### config.mk
export PLATFORM = ihp-sg13g2
export DESIGN_NAME = fp_div_round_pack
export DESIGN_NICKNAME = d
export VERILOG_FILES = /design/src/rtl/fp_div_round_pack.sv
export SDC_FILE = /design/constraint.sdc
export NUM_CORES = 1
export LEC_CHECK = 0
export BUFFER_PORTS_ARGS = -buffer_cell sg13g2_buf_2
export CAP_MARGIN = 20
export CELL_PAD_IN_SITES_DETAIL_PLACEMENT = 0
export CELL_PAD_IN_SITES_GLOBAL_PLACEMENT = 1
export CORE_AREA = 22 22 186 206
export CTS_CLUSTER_SIZE = 7
export DETAILED_ROUTE_END_ITERATION = 8
export DIE_AREA = 0 0 208 228
export HOLD_SLACK_MARGIN = 0.15
export PLACE_DENSITY_LB_ADDON = 0.12
export SYNTH_ARGS = -nofsm -noshare
export SYNTH_HDL_FRONTEND = slang
export SYNTH_SLANG_ARGS = --single-unit
export TNS_END_PERCENT = 30
### constraint.sdc
create_clock -name clk -period 1.9 [get_ports clk]
set_input_delay 0.19 -clock clk [delete_from_list [all_inputs] [get_ports clk]]
set_output_delay 0.19 -clock clk [all_outputs]
set_load 0.005 [all_outputs]
### src/rtl/fp_div_round_pack.sv
// Post-divider stage of the single-precision divider: normalizes the quotient,
// rounds to nearest-even and packs an IEEE-754 result with exception flags.
module fp_div_round_pack #(
    parameter int EXP_W = 10,
    parameter int Q_W   = 48
) (
    input  logic             clk,
    input  logic             rst_n,
    input  logic             in_valid,
    output logic             in_ready,
    input  logic [Q_W-1:0]   q_in,
    input  logic             q_inexact,
    input  logic             sign_in,
    input  logic [EXP_W-1:0] exp_in,
    input  logic [1:0]       special_in,
    output logic             out_valid,
    input  logic             out_ready,
    output logic [31:0]      result,
    output logic             flag_ovf,
    output logic             flag_unf,
    output logic             flag_inx,
    output logic             flag_err
);

    typedef enum logic [1:0] {IDLE, NORM, ROUND, OUT} state_t;

    localparam logic [1:0] CLS_NORM = 2'b00;
    localparam logic [1:0] CLS_ZERO = 2'b01;
    localparam logic [1:0] CLS_INF  = 2'b10;
    localparam logic [1:0] CLS_NAN  = 2'b11;

    localparam logic signed [EXP_W:0] EXP_ONE  = 1;
    localparam logic signed [EXP_W:0] EXP_ZERO = 0;
    localparam logic signed [EXP_W:0] EXP_MAX  = 255;

    typedef struct packed {
        logic             top;    // q[24] or any out-of-contract upper bit
        logic [23:0]      q;
        logic             inexact;
        logic             sign;
        logic [EXP_W-1:0] exp;
        logic [1:0]       cls;
    } cap_t;

    typedef struct packed {
        logic signed [EXP_W:0] exp;
        logic [22:0]           frac;
        logic                  g;
        logic                  s;
        logic                  sign;
        logic [1:0]            cls;
        logic                  err;
    } norm_t;

    state_t state, state_n;
    cap_t   cap;
    norm_t  nrm, nrm_d;

    // ---------------- control ----------------
    always_ff @(posedge clk or negedge rst_n) begin
        if (!rst_n) state <= IDLE;
        else        state <= state_n;
    end

    always_comb begin
        state_n   = state;
        in_ready  = 1'b0;
        out_valid = 1'b0;
        case (state)
            IDLE: begin
                in_ready = 1'b1;
                if (in_valid) state_n = NORM;
            end
            NORM:  state_n = ROUND;
            ROUND: state_n = OUT;
            OUT: begin
                out_valid = 1'b1;
                if (out_ready) state_n = IDLE;
            end
            default: state_n = IDLE;
        endcase
    end

    // ---------------- normalize ----------------
    logic signed [EXP_W:0] exp_ext;
    assign exp_ext = $signed({cap.exp[EXP_W-1], cap.exp});

    always_comb begin
        nrm_d      = '0;
        nrm_d.s    = cap.inexact;
        nrm_d.sign = cap.sign;
        nrm_d.cls  = cap.cls;
        nrm_d.exp  = exp_ext;
        if (cap.cls == CLS_NORM) begin
            if (cap.top) begin
                nrm_d.frac = cap.q[23:1];
                nrm_d.g    = cap.q[0];
            end else if (cap.q[23]) begin
                nrm_d.exp  = exp_ext - EXP_ONE;
                nrm_d.frac = cap.q[22:0];
            end else begin
                nrm_d.cls = CLS_NAN;
                nrm_d.err = 1'b1;
            end
        end
    end

    // ---------------- round and pack ----------------
    logic                  up, carry, inx;
    logic [22:0]           frac_r;
    logic signed [EXP_W:0] exp_r;
    logic [31:0]           pack_res;
    logic                  pack_ovf, pack_unf, pack_inx;

    assign up              = nrm.g & (nrm.s | nrm.frac[0]);
    assign {carry, frac_r} = {1'b0, nrm.frac} + {23'd0, up};
    assign exp_r           = carry ? nrm.exp + EXP_ONE : nrm.exp;
    assign inx             = nrm.g | nrm.s;

    always_comb begin
        pack_res = {nrm.sign, 31'd0};
        pack_ovf = 1'b0;
        pack_unf = 1'b0;
        pack_inx = 1'b0;
        case (nrm.cls)
            CLS_ZERO: pack_res = {nrm.sign, 31'd0};
            CLS_INF:  pack_res = {nrm.sign, 8'hFF, 23'd0};
            CLS_NAN:  pack_res = 32'h7FC0_0000;
            default: begin
                if (exp_r >= EXP_MAX) begin
                    pack_res = {nrm.sign, 8'hFF, 23'd0};
                    pack_ovf = 1'b1;
                    pack_inx = 1'b1;
                end else if (exp_r <= EXP_ZERO) begin
                    pack_res = {nrm.sign, 31'd0};
                    pack_unf = 1'b1;
                    pack_inx = 1'b1;
                end else begin
                    pack_res = {nrm.sign, exp_r[7:0], frac_r};
                    pack_inx = inx;
                end
            end
        endcase
    end

    // ---------------- datapath registers ----------------
    always_ff @(posedge clk or negedge rst_n) begin
        if (!rst_n) begin
            cap      <= '0;
            nrm      <= '0;
            result   <= '0;
            flag_ovf <= 1'b0;
            flag_unf <= 1'b0;
            flag_inx <= 1'b0;
            flag_err <= 1'b0;
        end else begin
            if (state == IDLE && in_valid) begin
                cap.top     <= q_in[24] | (|q_in[Q_W-1:25]);
                cap.q       <= q_in[23:0];
                cap.inexact <= q_inexact;
                cap.sign    <= sign_in;
                cap.exp     <= exp_in;
                cap.cls     <= special_in;
            end
            if (state == NORM) nrm <= nrm_d;
            if (state == ROUND) begin
                result   <= pack_res;
                flag_ovf <= pack_ovf;
                flag_unf <= pack_unf;
                flag_inx <= pack_inx;
                flag_err <= nrm.err;
            end
        end
    end

endmodule

* Word-level counts from Yosys, hierarchy flattened
Index checks and enable logic that the tools add are counted.
** Word-level totals
- Memories :: 0
- ROM bits :: 0
- RAM bits :: 0
- Input bits :: 66
- Flip-flop bits (word level) :: 117
- Output and inout port bits :: 38
- Latch bits :: 0
** Operators by class
- Reduce and logical (&&, ||, !) cells :: 6
- Multipliers :: 0
- Div/mod/pow operators :: 0
- $add $sub $neg :: 3
- Magnitude comparators :: 2
- Equality and inequality tests :: 8
- Multiplexer cells :: 25
- Bitwise logic cells :: 4
- Shift-type cells :: 0
** Operators with widths (count)
- $pmux W32 S3 :: 1
- $mux W31 :: 2
- $mux W35 :: 1
- $mux W34 :: 1
- $add A23 B1 Y24 :: 1
- $mux W23 :: 1
- $reduce_or A23 Y1 :: 1
- $mux W11 :: 2
- $add A11 B2 Y11 const B :: 1
- $ge A11 B9 Y1 const B :: 1
- $le A11 B1 Y1 const B :: 1
- $mux W1 :: 11
- $sub A10 B2 Y11 const B :: 1
- $mux W3 :: 3
- $eq A2 B2 Y1 const B :: 4
- $pmux W2 S4 :: 1
- $eq A2 B1 Y1 const B :: 2
- $logic_not A2 Y1 :: 2
- $mux W2 :: 2
- $ne A2 B2 Y1 const B :: 2
- $or A1 B1 Y1 :: 3
- $reduce_or A3 Y1 :: 1
- $reduce_and A2 Y1 :: 1
- $and A1 B1 Y1 :: 1
- $logic_and A1 B1 Y1 :: 1

* Logic depth before layout (Yosys ltp)
Gate-level depths: netlist of the first run.
- Depth in word-level cells :: 8
- Depth in mapped cells :: 11
- Gate-level depth less buffers :: 6

* Worst setup path after synthesis of the first run
Ideal clock, no wire load.
- Path type :: register to register
- Start :: reg nrm[5] (netlist bit)
- End :: reg result[11]
- Slack :: 0.176 ns
- Data arrival time :: 1.596 ns
- Cell stages (with the launch flop) :: 12
- Required time :: 1.772 ns
- Path buffers :: 5
- Period minus slack after synthesis :: 1.724 ns
- Path through :: dfrbpq_1 > buf_8 > nand4_1 > buf_4 > nor4_2 > and2_1 > buf_4 > mux2_1 > or4_1 > buf_8 > buf_16 > o21ai_1
** Between the ends
- Longest elaborated chain between the ends :: 7
** Ends and longest elaborated chain
- from (decl) :: RTL line 57 : norm_t nrm, nrm_d;
- from (signal assigned) :: RTL line 165 : if (state == NORM) nrm <= nrm_d;
- $and A1 B1 Y1 (*) :: RTL line 115 : assign up = nrm.g & (nrm.s | nrm.frac[0]);
- $add A23 B1 Y24 (*) :: RTL line 116 : assign {carry, frac_r} = {1'b0, nrm.frac} + {23'd0, up};
- $mux W11 :: RTL line 117 : assign exp_r = carry ? nrm.exp + EXP_ONE : nrm.exp;
- $le A11 B1 Y1 :: RTL line 134 : end else if (exp_r <= EXP_ZERO) begin
- $mux W31 :: RTL line 134
- $mux W31 (*) :: RTL line 130 : if (exp_r >= EXP_MAX) begin
- $pmux W32 S3 (*) :: RTL line 125 : case (nrm.cls)
- to (signal assigned) :: RTL line 167 : result <= pack_res;
- to (decl) :: RTL line 18 : output logic [31:0] result,
Mark *: on every way between the ends. The rest lies on a longest branch, timed or not.
A chain may end at the register's enable or synchronous reset.

* Final worst setup path of the first run
- Start :: reg nrm[17] (netlist bit)
- End :: reg result[12]
** Between the ends
- Longest elaborated chain between the ends :: 6
** Ends and longest elaborated chain (RTL line)
- $add A23 B1 Y24 (*) :: 116
- $mux W11 :: 117
- $le A11 B1 Y1 :: 134
- $mux W31 :: 134
- $mux W31 (*) :: 130
- $pmux W32 S3 (*) :: 125
Marked as above.

==> flow_metrics.env, run 1 <==
export IMPL_cellPowerDensity_nw_per_um2=775
export IMPL_coreArea_sq_um=29700
export IMPL_num_antenna_cells=0
export IMPL_syn_area_sq_um=10200
export IMPL_finalWorstSetupSlack_ns=0.143
export IMPL_io_pins=104
export IMPL_routed_wirelength_mm=21.4
export IMPL_required_ns=2.13
export IMPL_start_kind="flip-flop"
export IMPL_clkLatencyLatePin_ns=0.36
export IMPL_die_area_sq_um=47400
export IMPL_die_height_um=228
export IMPL_final_max_slew_viol_count=0
export IMPL_vias=4521
export IMPL_postLayoutCoreUtil_pct=45.6
export IMPL_rsz0062_at_grt="false"
export IMPL_hpwl_mm=16.7
export IMPL_tightest_slew_ns=0.412
export IMPL_gp_congestion=0.589
export IMPL_h_tree_depth=5
export IMPL_critPathArrivalTime_ns=1.99
export IMPL_p_total_mw=10.5
export IMPL_most_common_layout_cells="dfrbpq_1, buf_2, nand2_1, o21ai_1, buf_1"
export IMPL_grt_first_pass_wirelength_mm=33.0
export IMPL_drt_iter0_drc=117
export IMPL_violations="fanout limit"
export IMPL_status="finished with violations"
export IMPL_grt_overflow=0
export IMPL_track_usage_pct=6.18
export IMPL_rows=48
export IMPL_ys_seq_area_share_pct=56.2
export IMPL_ir_drop_mv=9.48
export IMPL_area_growth_pct=32.7
export IMPL_fin_area_sq_um=13500
export IMPL_fin_crit_ns=1.76
export IMPL_wl_per_cell_um=27.6
export IMPL_syn_area_per_cell_sq_um=19.1
export IMPL_drtPass1Iterations=4
export IMPL_cp_end_kind="flip-flop"
export IMPL_final_cells=774
export IMPL_hold_violations=0
export IMPL_crit_type="flip-flop to flip-flop"
export IMPL_hold_path_class="flip-flop to flip-flop"
export IMPL_start_util_pct=34.3
export IMPL_root_buffer="buf_8"
export IMPL_grt_max_degree=17
export IMPL_routed_via_density=5.84
export IMPL_antenna_found_initial=0
export IMPL_leakagePower_nw=1110
export IMPL_dpl_cell_count=661
export IMPL_grt_pass1_vias=4985
export IMPL_min_period_over_period_pct=92.5
export IMPL_clkSinkCount=117
export IMPL_path_clk_slew_ns=0.02
export IMPL_netlist_instances=534
export IMPL_tap_cells=0
export IMPL_drv_fanout=1
export IMPL_max_freq_mhz=569
export IMPL_synth_seq_cells=117
export IMPL_fin_tns_setup_ns=0
export IMPL_layout_nets=831
export IMPL_place_ws_ns=-0.0385
export IMPL_cap_violations=0
export IMPL_antenna_left=0
export IMPL_setup_violations=0
export IMPL_postPlaceCellArea_sq_um=11200
export IMPL_portBuffers=103
export IMPL_cts_buffer_depth=3
export IMPL_drc=0
export IMPL_max_slew_margin_pct=83.6
export IMPL_layout_commonest_cell="dfrbpq_1"
export IMPL_cts_made_buffers=49
export IMPL_holdWs_ns=0.276
export IMPL_cts_tree="done"
export IMPL_yosys_warnings=1
export IMPL_die_width_um=208
export IMPL_drive_gt1_share_pct=21.1
export IMPL_finalClockSkew_ns=0.00788
export IMPL_cp_max_fo=6
export IMPL_synth_cell_types=31
export IMPL_synth_nets=600
-- power breakdown --
part           internal (mW)  switching, mW
clock                   2.51          0.968
sequential              4.62          0.532
combinational          0.946          0.903
-- Yosys cell counts --
cell,number,area share [%]
dfrbpq_1,117,56
inv_1,17,0.91
nor4_2,2,0.43
nor4_1,13,1.4
nor3_2,1,0.16
nor2b_1,4,0.36
and4_1,2,0.28
nand3_1,13,1.2
mux2_1,46,8.2
nand2b_1,4,0.36
nor2_2,1,0.11
and2_1,6,0.53
nand4_1,13,1.4
mux2_2,1,0.20
buf_4,4,0.57
nor3_1,13,1.2
buf_8,2,0.46
buf_16,2,0.89
o21ai_1,66,5.9
buf_1,31,2.2
xor2_1,22,3.1
xnor2_1,16,2.3
or4_1,3,0.43
a22oi_1,22,2.3
or2_1,4,0.36
a21o_1,1,0.12
nand2_1,75,5.3
nor2_1,15,1.1
a21oi_1,8,0.71
a221oi_1,8,1.1
dlygate4sd2_1,2,0.28
-- flip-flops by register name, indices dropped and copies added (netlist names) --
register and cells:
state 2, flag_unf 1, flag_err 1, flag_inx 1, flag_ovf 1, cap 39
nrm 40, result 32
-- worst paths after layout --
| path | startpoint | end | slack, ns | cells after the start |
|---|---|---|---|---|
| worst max register to register | nrm[17] | result[12] | 0.14 | 10 |
| max in group asynchronous | rst_n | nrm[28] | 0.93 | 4 |
| min in group asynchronous | rst_n | nrm[32] | 0.44 | 2 |
| worst min-delay path | flag_inx | flag_inx | 0.28 | 2 |
| worst min register to register | flag_inx | flag_inx | 0.28 | 2 |
| worst max-delay path | nrm[17] | result[12] | 0.14 | 10 |
-- critical path, cell delays in order, from the launching register on --
cell      delay [ns]
dfrbpq_1        0.23
nand4_1         0.19
nor4_2          0.17
buf_2           0.13
and2_1          0.12
buf_2           0.11
o21ai_1         0.10
or4_1           0.29
buf_1           0.10
buf_1           0.09
o21ai_1         0.09
-- per-layer routing --
layer / global-route usage [%] / routed length [um]
Metal5: 0 / 0
Metal4: 0 / 283
Metal3: 11.9 / 11600
Metal2: 12.8 / 9520
-- cell families (layout without fill, tap and decap cells) --
group / after synthesis / count (layout) / share of synthesized area [%]
muxes: 47 / 47 / 8.38
and+or+nand+nor: 169 / 169 / 14.5
xor gates and xnor gates: 38 / 38 / 5.41
buffers and inverters: 58 / 298 / 5.32
DFF: 117 / 117 / 56.2
AOI/OAI and AO/OA: 105 / 105 / 10.2
-- timing repair --
action | CTS | global route
gates resized for setup | 0 | 1
endpoints found under the hold margin | 43 | 0
pin swaps | 0 | 2
hold buffers | 47 | 0
setup endpoints to repair | 5 | 15
setup buffers | 1 | 6
-- layout make-up --
cell class                      count  area [sq um]
Fill cell                        1760         16200
Sequential cell                   117          5730
Timing Repair Buffer              221          2220
Multi-Input combinational cell    359          3920
Clock inverter                     11          59.9
Inverter                           17          92.5
Clock buffer                       49          1500
No activity file was read; power rests on OpenSTA's default activity.
==> run 2: changes to the inputs <==
--- a/config.mk
+++ b/config.mk
@@ -9,10 +9,10 @@
 export CAP_MARGIN = 20
 export CELL_PAD_IN_SITES_DETAIL_PLACEMENT = 0
 export CELL_PAD_IN_SITES_GLOBAL_PLACEMENT = 1
-export CORE_AREA = 22 22 186 206
+export CORE_AREA = 20 20 163 181
 export CTS_CLUSTER_SIZE = 7
 export DETAILED_ROUTE_END_ITERATION = 8
-export DIE_AREA = 0 0 208 228
+export DIE_AREA = 0 0 183 201
 export HOLD_SLACK_MARGIN = 0.15
 export PLACE_DENSITY_LB_ADDON = 0.12
 export SYNTH_ARGS = -nofsm -noshare
==> run 2 against run 1 <==
  * The run still ends with fanout limit unresolved
  * Global-route usage increased by 1.4 points
  * Largest cell class unchanged
  * Critical endpoint is now result[1]
  * Sequential share of layout area increased by 0.29 points
  * Worst setup slack got worse by 0.045 ns
==> flow_metrics.env, run 2 (synthesis gave the netlist of run 1 again) <==
export IMPL_clkSinkCount=117
export IMPL_final_max_slew_viol_count=0
export IMPL_gp_congestion=0.609
export IMPL_die_height_um=201
export IMPL_min_period_over_period_pct=94.8
export IMPL_finalClockSkew_ns=0.00755
export IMPL_rows=41
export IMPL_start_kind="flip-flop"
export IMPL_largest_reg_flops=40
export IMPL_setup_violations=0
export IMPL_p_total_mw=10.4
export IMPL_slowest_delay_ns=0.27
export IMPL_cellPowerDensity_nw_per_um2=775
export IMPL_cts_made_buffers=49
export IMPL_cts_buffer_depth=3
export IMPL_most_common_layout_cells="dfrbpq_1, buf_2, nand2_1, o21ai_1, buf_1"
export IMPL_wl_metal3_mm=10.4
export IMPL_fin_crit_ns=1.80
export IMPL_coreArea_sq_um=22100
export IMPL_grt_pass1_vias=4972
export IMPL_clkLatencyLatePin_ns=0.37
export IMPL_ir_drop_mv=13.5
export IMPL_path_clk_slew_ns=0.02
export IMPL_max_freq_mhz=555
export IMPL_status="finished with violations"
export IMPL_num_antenna_cells=0
export IMPL_layout_nets=819
export IMPL_max_slew_margin_pct=84.9
export IMPL_dpl_cell_count=652
export IMPL_fin_tns_setup_ns=0
export IMPL_h_tree_depth=5
export IMPL_hold_path_class="flip-flop to flip-flop"
export IMPL_hpwl_mm=15.5
export IMPL_critPathArrivalTime_ns=2.03
export IMPL_leakagePower_nw=648
export IMPL_violations="fanout limit"
export IMPL_io_pins=104
export IMPL_finalWorstSetupSlack_ns=0.0979
export IMPL_grt_max_degree=17
export IMPL_crit_type="flip-flop to flip-flop"
export IMPL_cp_end_kind="flip-flop"
export IMPL_path_cells="nand4_1 > nor4_2 > and2_1 > buf_1 > o21ai_1 > or4_1 > buf_4 > buf_2 > o21ai_1"
export IMPL_grt_overflow=0
export IMPL_largestRegisters="nrm: 40 flops, cap: 39 flops, result: 32 flops"
export IMPL_tightest_slew_ns=0.378
export IMPL_drtPass1Iterations=4
export IMPL_hold_violations=0
export IMPL_final_cells=762
export IMPL_required_ns=2.13
export IMPL_drv_fanout=1
export IMPL_routed_wirelength_mm=20.3
export IMPL_drive_gt1_share_pct=21.1
export IMPL_antenna_left=0
export IMPL_crit_path_frequent_cell="o21ai_1"
export IMPL_cp_max_fo=6
export IMPL_place_ws_ns=0.0103
export IMPL_routed_via_density=5.95
export IMPL_start_util_pct=46.2
export IMPL_min_path_cells=2
export IMPL_critPathSlowestCell="nor4_2"
export IMPL_area_growth_pct=31.8
export IMPL_dr_wl_metal4_um=147
export IMPL_drc=0
export IMPL_die_area_sq_um=36800
export IMPL_track_usage_pct=7.62
export IMPL_antenna_found_initial=0
export IMPL_cts_tree="done"
export IMPL_portBuffers=103
export IMPL_layout_commonest_cell="dfrbpq_1"
export IMPL_vias=4531
export IMPL_grt_first_pass_wirelength_mm=31.7
export IMPL_drt_iter0_drc=235
export IMPL_cap_violations=0
export IMPL_tap_cells=0
export IMPL_path_buf_inv=3
export IMPL_root_buffer="buf_8"
export IMPL_path_depth=9
export IMPL_rsz0062_at_grt="false"
export IMPL_cpLargestDelayFamily="simple AND/OR/NAND/NOR gates"
export IMPL_wl_metal2_mm=9.75
export IMPL_wl_per_cell_um=26.7
export IMPL_regMostFlops="nrm"
export IMPL_die_width_um=183
export IMPL_reg2reg_depth=9
[run 2: cell count changes in the layout (fill, tap and decap cells not counted)]
cell and delta:
buf_1 -9, buf_2 -4, buf_4 +2, dlygate4sd3_1 -2
dlygate4sd2_1 +1
[run 2: tightest hold or removal path: cells and delay by family (launching register included)]
family | cells | cell delay (ns)
compound gates | 1 | 0.04
simple gates | 1 | 0.04
flops | 1 | 0.17
[run 2: per-stage QoR]
| step | utilization, % | hold WS (ns) | area, sq um |
|---|---|---|---|
| after detailed placement | 50.2 | 0.277 | 11100 |
| after floorplan | - | 0.265 | 10200 |
| after CTS | 60.7 | 0.284 | 13400 |
| after global routing | 60.8 | 0.294 | 13400 |
| after global placement | 50.2 | 0.274 | 11100 |
| final | 60.8 | 0.279 | 13400 |
[run 2: layer usage]
layer	part of all wire, %	global-route usage, %	up-vias
Metal5	0	0	-
Metal4	0.72	0	0
Metal3	51	13.4	37
Metal2	48	17.5	2077
Metal1	-	-	2417
[run 2: layout make-up]
type / instances / area [sq um]
Inverter: 17 / 92.5
Sequential cell: 117 / 5730
Timing Repair Buffer: 209 / 2130
Multi-Input combinational cell: 359 / 3920
Fill cell: 1121 / 8650
Clock inverter: 11 / 59.9
Clock buffer: 49 / 1500
[run 2: report_power, final]
group	total (mW)	internal, mW	switching [mW]
Combinational	1.80	0.913	0.886
Clock	3.47	2.51	0.959
Sequential	5.16	4.62	0.531
[run 2: path summary, 6_finish.rpt]
| path | start | to | slack, ns |
|---|---|---|---|
| setup / recovery | nrm[17] | result[1] | 0.1 |
| hold / removal | result[9] | result[9] | 0.28 |
| setup reg to reg | nrm[17] | result[1] | 0.1 |
| hold reg to reg | result[9] | result[9] | 0.28 |
| max in group asynchronous | rst_n | cap[36] | 0.93 |
| min in group asynchronous | rst_n | cap[2] | 0.40 |
[run 2: what timing repair did]
item	in CTS	in global routing
resized for setup	0	1
pin swaps	1	3
setup buffers	1	4
hold endpoints to repair	42	0
setup endpoints to repair	1	19
hold buffers	45	0
==> run 3: changes to the inputs <==
--- a/config.mk
+++ b/config.mk
@@ -14,7 +14,7 @@
 export DETAILED_ROUTE_END_ITERATION = 8
 export DIE_AREA = 0 0 183 201
 export HOLD_SLACK_MARGIN = 0.15
-export PLACE_DENSITY_LB_ADDON = 0.12
+export PLACE_DENSITY = 0.8
 export SYNTH_ARGS = -nofsm -noshare
 export SYNTH_HDL_FRONTEND = slang
 export SYNTH_SLANG_ARGS = --single-unit
==> run 3 against run 2 <==
  * The flow still finishes with violations (fanout limit)
  * Cell area about the same
  * Count of clock-buffer cells in the layout unchanged
  * Sequential share of layout area about the same
  * Worst setup slack improved by 0.025 ns
  * Hold slack got worse by 0.00067 ns
  * Register-to-register slack improved by 0.02 ns
  * Global-route usage decreased by 0.20 points
  * Non-clock buffer count unchanged
  * Critical path type unchanged
  * Largest power group unchanged
==> flow_metrics.env, run 3 (synthesis gave the netlist of run 1 again) <==
export IMPL_num_antenna_cells=0
export IMPL_start_kind="flip-flop"
export IMPL_drt_iter0_drc=209
export IMPL_drive_gt1_share_pct=21.1
export IMPL_root_buffer="buf_8"
export IMPL_violations="fanout limit"
export IMPL_routed_wirelength_mm=20.0
export IMPL_layout_nets=819
export IMPL_critPathArrivalTime_ns=2.01
export IMPL_final_max_slew_viol_count=0
export IMPL_wl_metal2_mm=9.98
export IMPL_ir_drop_mv=8.61
export IMPL_area_growth_pct=31.9
export IMPL_status="finished with violations"
export IMPL_fin_tns_setup_ns=0
export IMPL_cts_buffer_depth=3
export IMPL_cts_resized=0
export IMPL_p_total_mw=10.4
export IMPL_tightest_slew_ns=0.382
export IMPL_drtPass1Iterations=4
export IMPL_cts_made_buffers=49
export IMPL_antenna_found_initial=0
export IMPL_die_height_um=201
export IMPL_start_util_pct=46.2
export IMPL_hpwl_mm=15.3
export IMPL_regArea_sq_um=5730
export IMPL_setup_violations=0
export IMPL_die_width_um=183
export IMPL_portBuffers=103
export IMPL_r2r_end="result[8]"
export IMPL_clkLatencyLatePin_ns=0.37
export IMPL_most_common_layout_cells="dfrbpq_1, buf_2, nand2_1, o21ai_1, buf_1"
export IMPL_wl_metal3_mm=9.48
export IMPL_gp_congestion=0.614
export IMPL_largestRegisters="nrm: 40 flops, cap: 39 flops, result: 32 flops"
export IMPL_required_ns=2.13
export IMPL_regToRegStartpoint="nrm[18]"
export IMPL_io_pins=104
export IMPL_min_period_over_period_pct=93.5
export IMPL_coreArea_sq_um=22100
export IMPL_tap_cells=0
export IMPL_dr_wl_metal4_um=502
export IMPL_multiInputGateArea_sq_um=3920
export IMPL_leakagePower_nw=658
export IMPL_max_freq_mhz=563
export IMPL_vias=4500
export IMPL_crit_type="flip-flop to flip-flop"
export IMPL_min_to="result[14]"
export IMPL_track_usage_pct=7.42
export IMPL_fin_crit_ns=1.78
export IMPL_largest_reg_flops=40
export IMPL_crit_start="nrm[18]"
export IMPL_die_area_sq_um=36800
export IMPL_max_slew_margin_pct=84.8
export IMPL_finalClockSkew_ns=0.0110
export IMPL_min_path_cells=2
export IMPL_grt_pass1_vias=4832
export IMPL_wl_per_cell_um=26.2
export IMPL_clkSinkCount=117
export IMPL_fillCellCount=1077
export IMPL_hp_start="result[14]"
export IMPL_hold_violations=0
export IMPL_path_clk_slew_ns=0.02
export IMPL_h_tree_depth=5
export IMPL_grt_first_pass_wirelength_mm=31.1
export IMPL_antenna_left=0
export IMPL_rows=41
export IMPL_grt_overflow=0
export IMPL_grt_max_degree=17
export IMPL_rsz0062_at_grt="true"
export IMPL_drv_fanout=1
export IMPL_reg2reg_setup_slack_ns=0.12
export IMPL_reg2reg_depth=8
export IMPL_layout_commonest_cell="dfrbpq_1"
export IMPL_cts_tree="done"
export IMPL_routed_via_density=5.91
export IMPL_cp_max_fo=8
export IMPL_cp_end_kind="flip-flop"
export IMPL_hold_path_class="flip-flop to flip-flop"
export IMPL_cellPowerDensity_nw_per_um2=773
export IMPL_drc=0
export IMPL_regMostFlops="nrm"
export IMPL_cap_violations=0
run 3: area by class of cell:
cell class                      count  share of cell area, %
Sequential cell                   117                   42.6
Multi-Input combinational cell    359                   29.2
Timing Repair Buffer              209                   15.9
Clock buffer                       49                   11.2
Inverter                           17                  0.688
Clock inverter                     11                  0.445
run 3: power by group:
part	internal (mW)	switching [mW]
registers	4.63	0.541
clock network	2.51	0.947
logic	0.910	0.866
total	8.04	2.35
run 3: per-layer routing:
| layer | share of wire (%) | global-route usage, % | up-vias |
|---|---|---|---|
| Metal5 | 0 | 0 | - |
| Metal1 | - | - | 2419 |
| Metal4 | 2.5 | 0.324 | 0 |
| Metal2 | 50 | 17.6 | 2003 |
| Metal3 | 47 | 12.5 | 78 |
run 3: metrics by stage:
stage                     instance area (sq um)  cells  setup slack (ns)  hold WS (ns)  util, %
after CTS                                 13400    758           0.00758         0.283     60.7
final                                     13500    762             0.123         0.279     60.9
after global routing                      13500    762          -0.00829         0.300     60.9
after global placement                    11100    653             0.100         0.274     50.3
after detailed placement                  11100    653            0.0146         0.275     50.3
after floorplan                           10200    534             0.176         0.265        -
run 3: how the worst max path moves through the flow:
| stage | to | slack, ns | cells past startpoint |
|---|---|---|---|
| floorplan | result[11] | 0.18 | 11 |
| CTS | result[8] | 0.008 | 7 |
| global placement | result[10] | 0.10 | 7 |
| detailed placement | result[8] | 0.01 | 7 |
| finish | result[8] | 0.12 | 8 |
| global route | result[5] | -0.008 | 8 |
run 3: worst max-delay path: stages (launching register included):
cell	delay, ns
dfrbpq_1	0.23
nand4_1	0.22
nor4_2	0.13
buf_2	0.13
nand3_1	0.17
mux2_1	0.18
or4_1	0.28
buf_1	0.17
o21ai_1	0.13
run 3: repair_timing:
action,CTS,global route
endpoints found under the setup margin,0,22
hold buffers,45,3
setup buffers,0,2
endpoints found under the hold margin,44,1
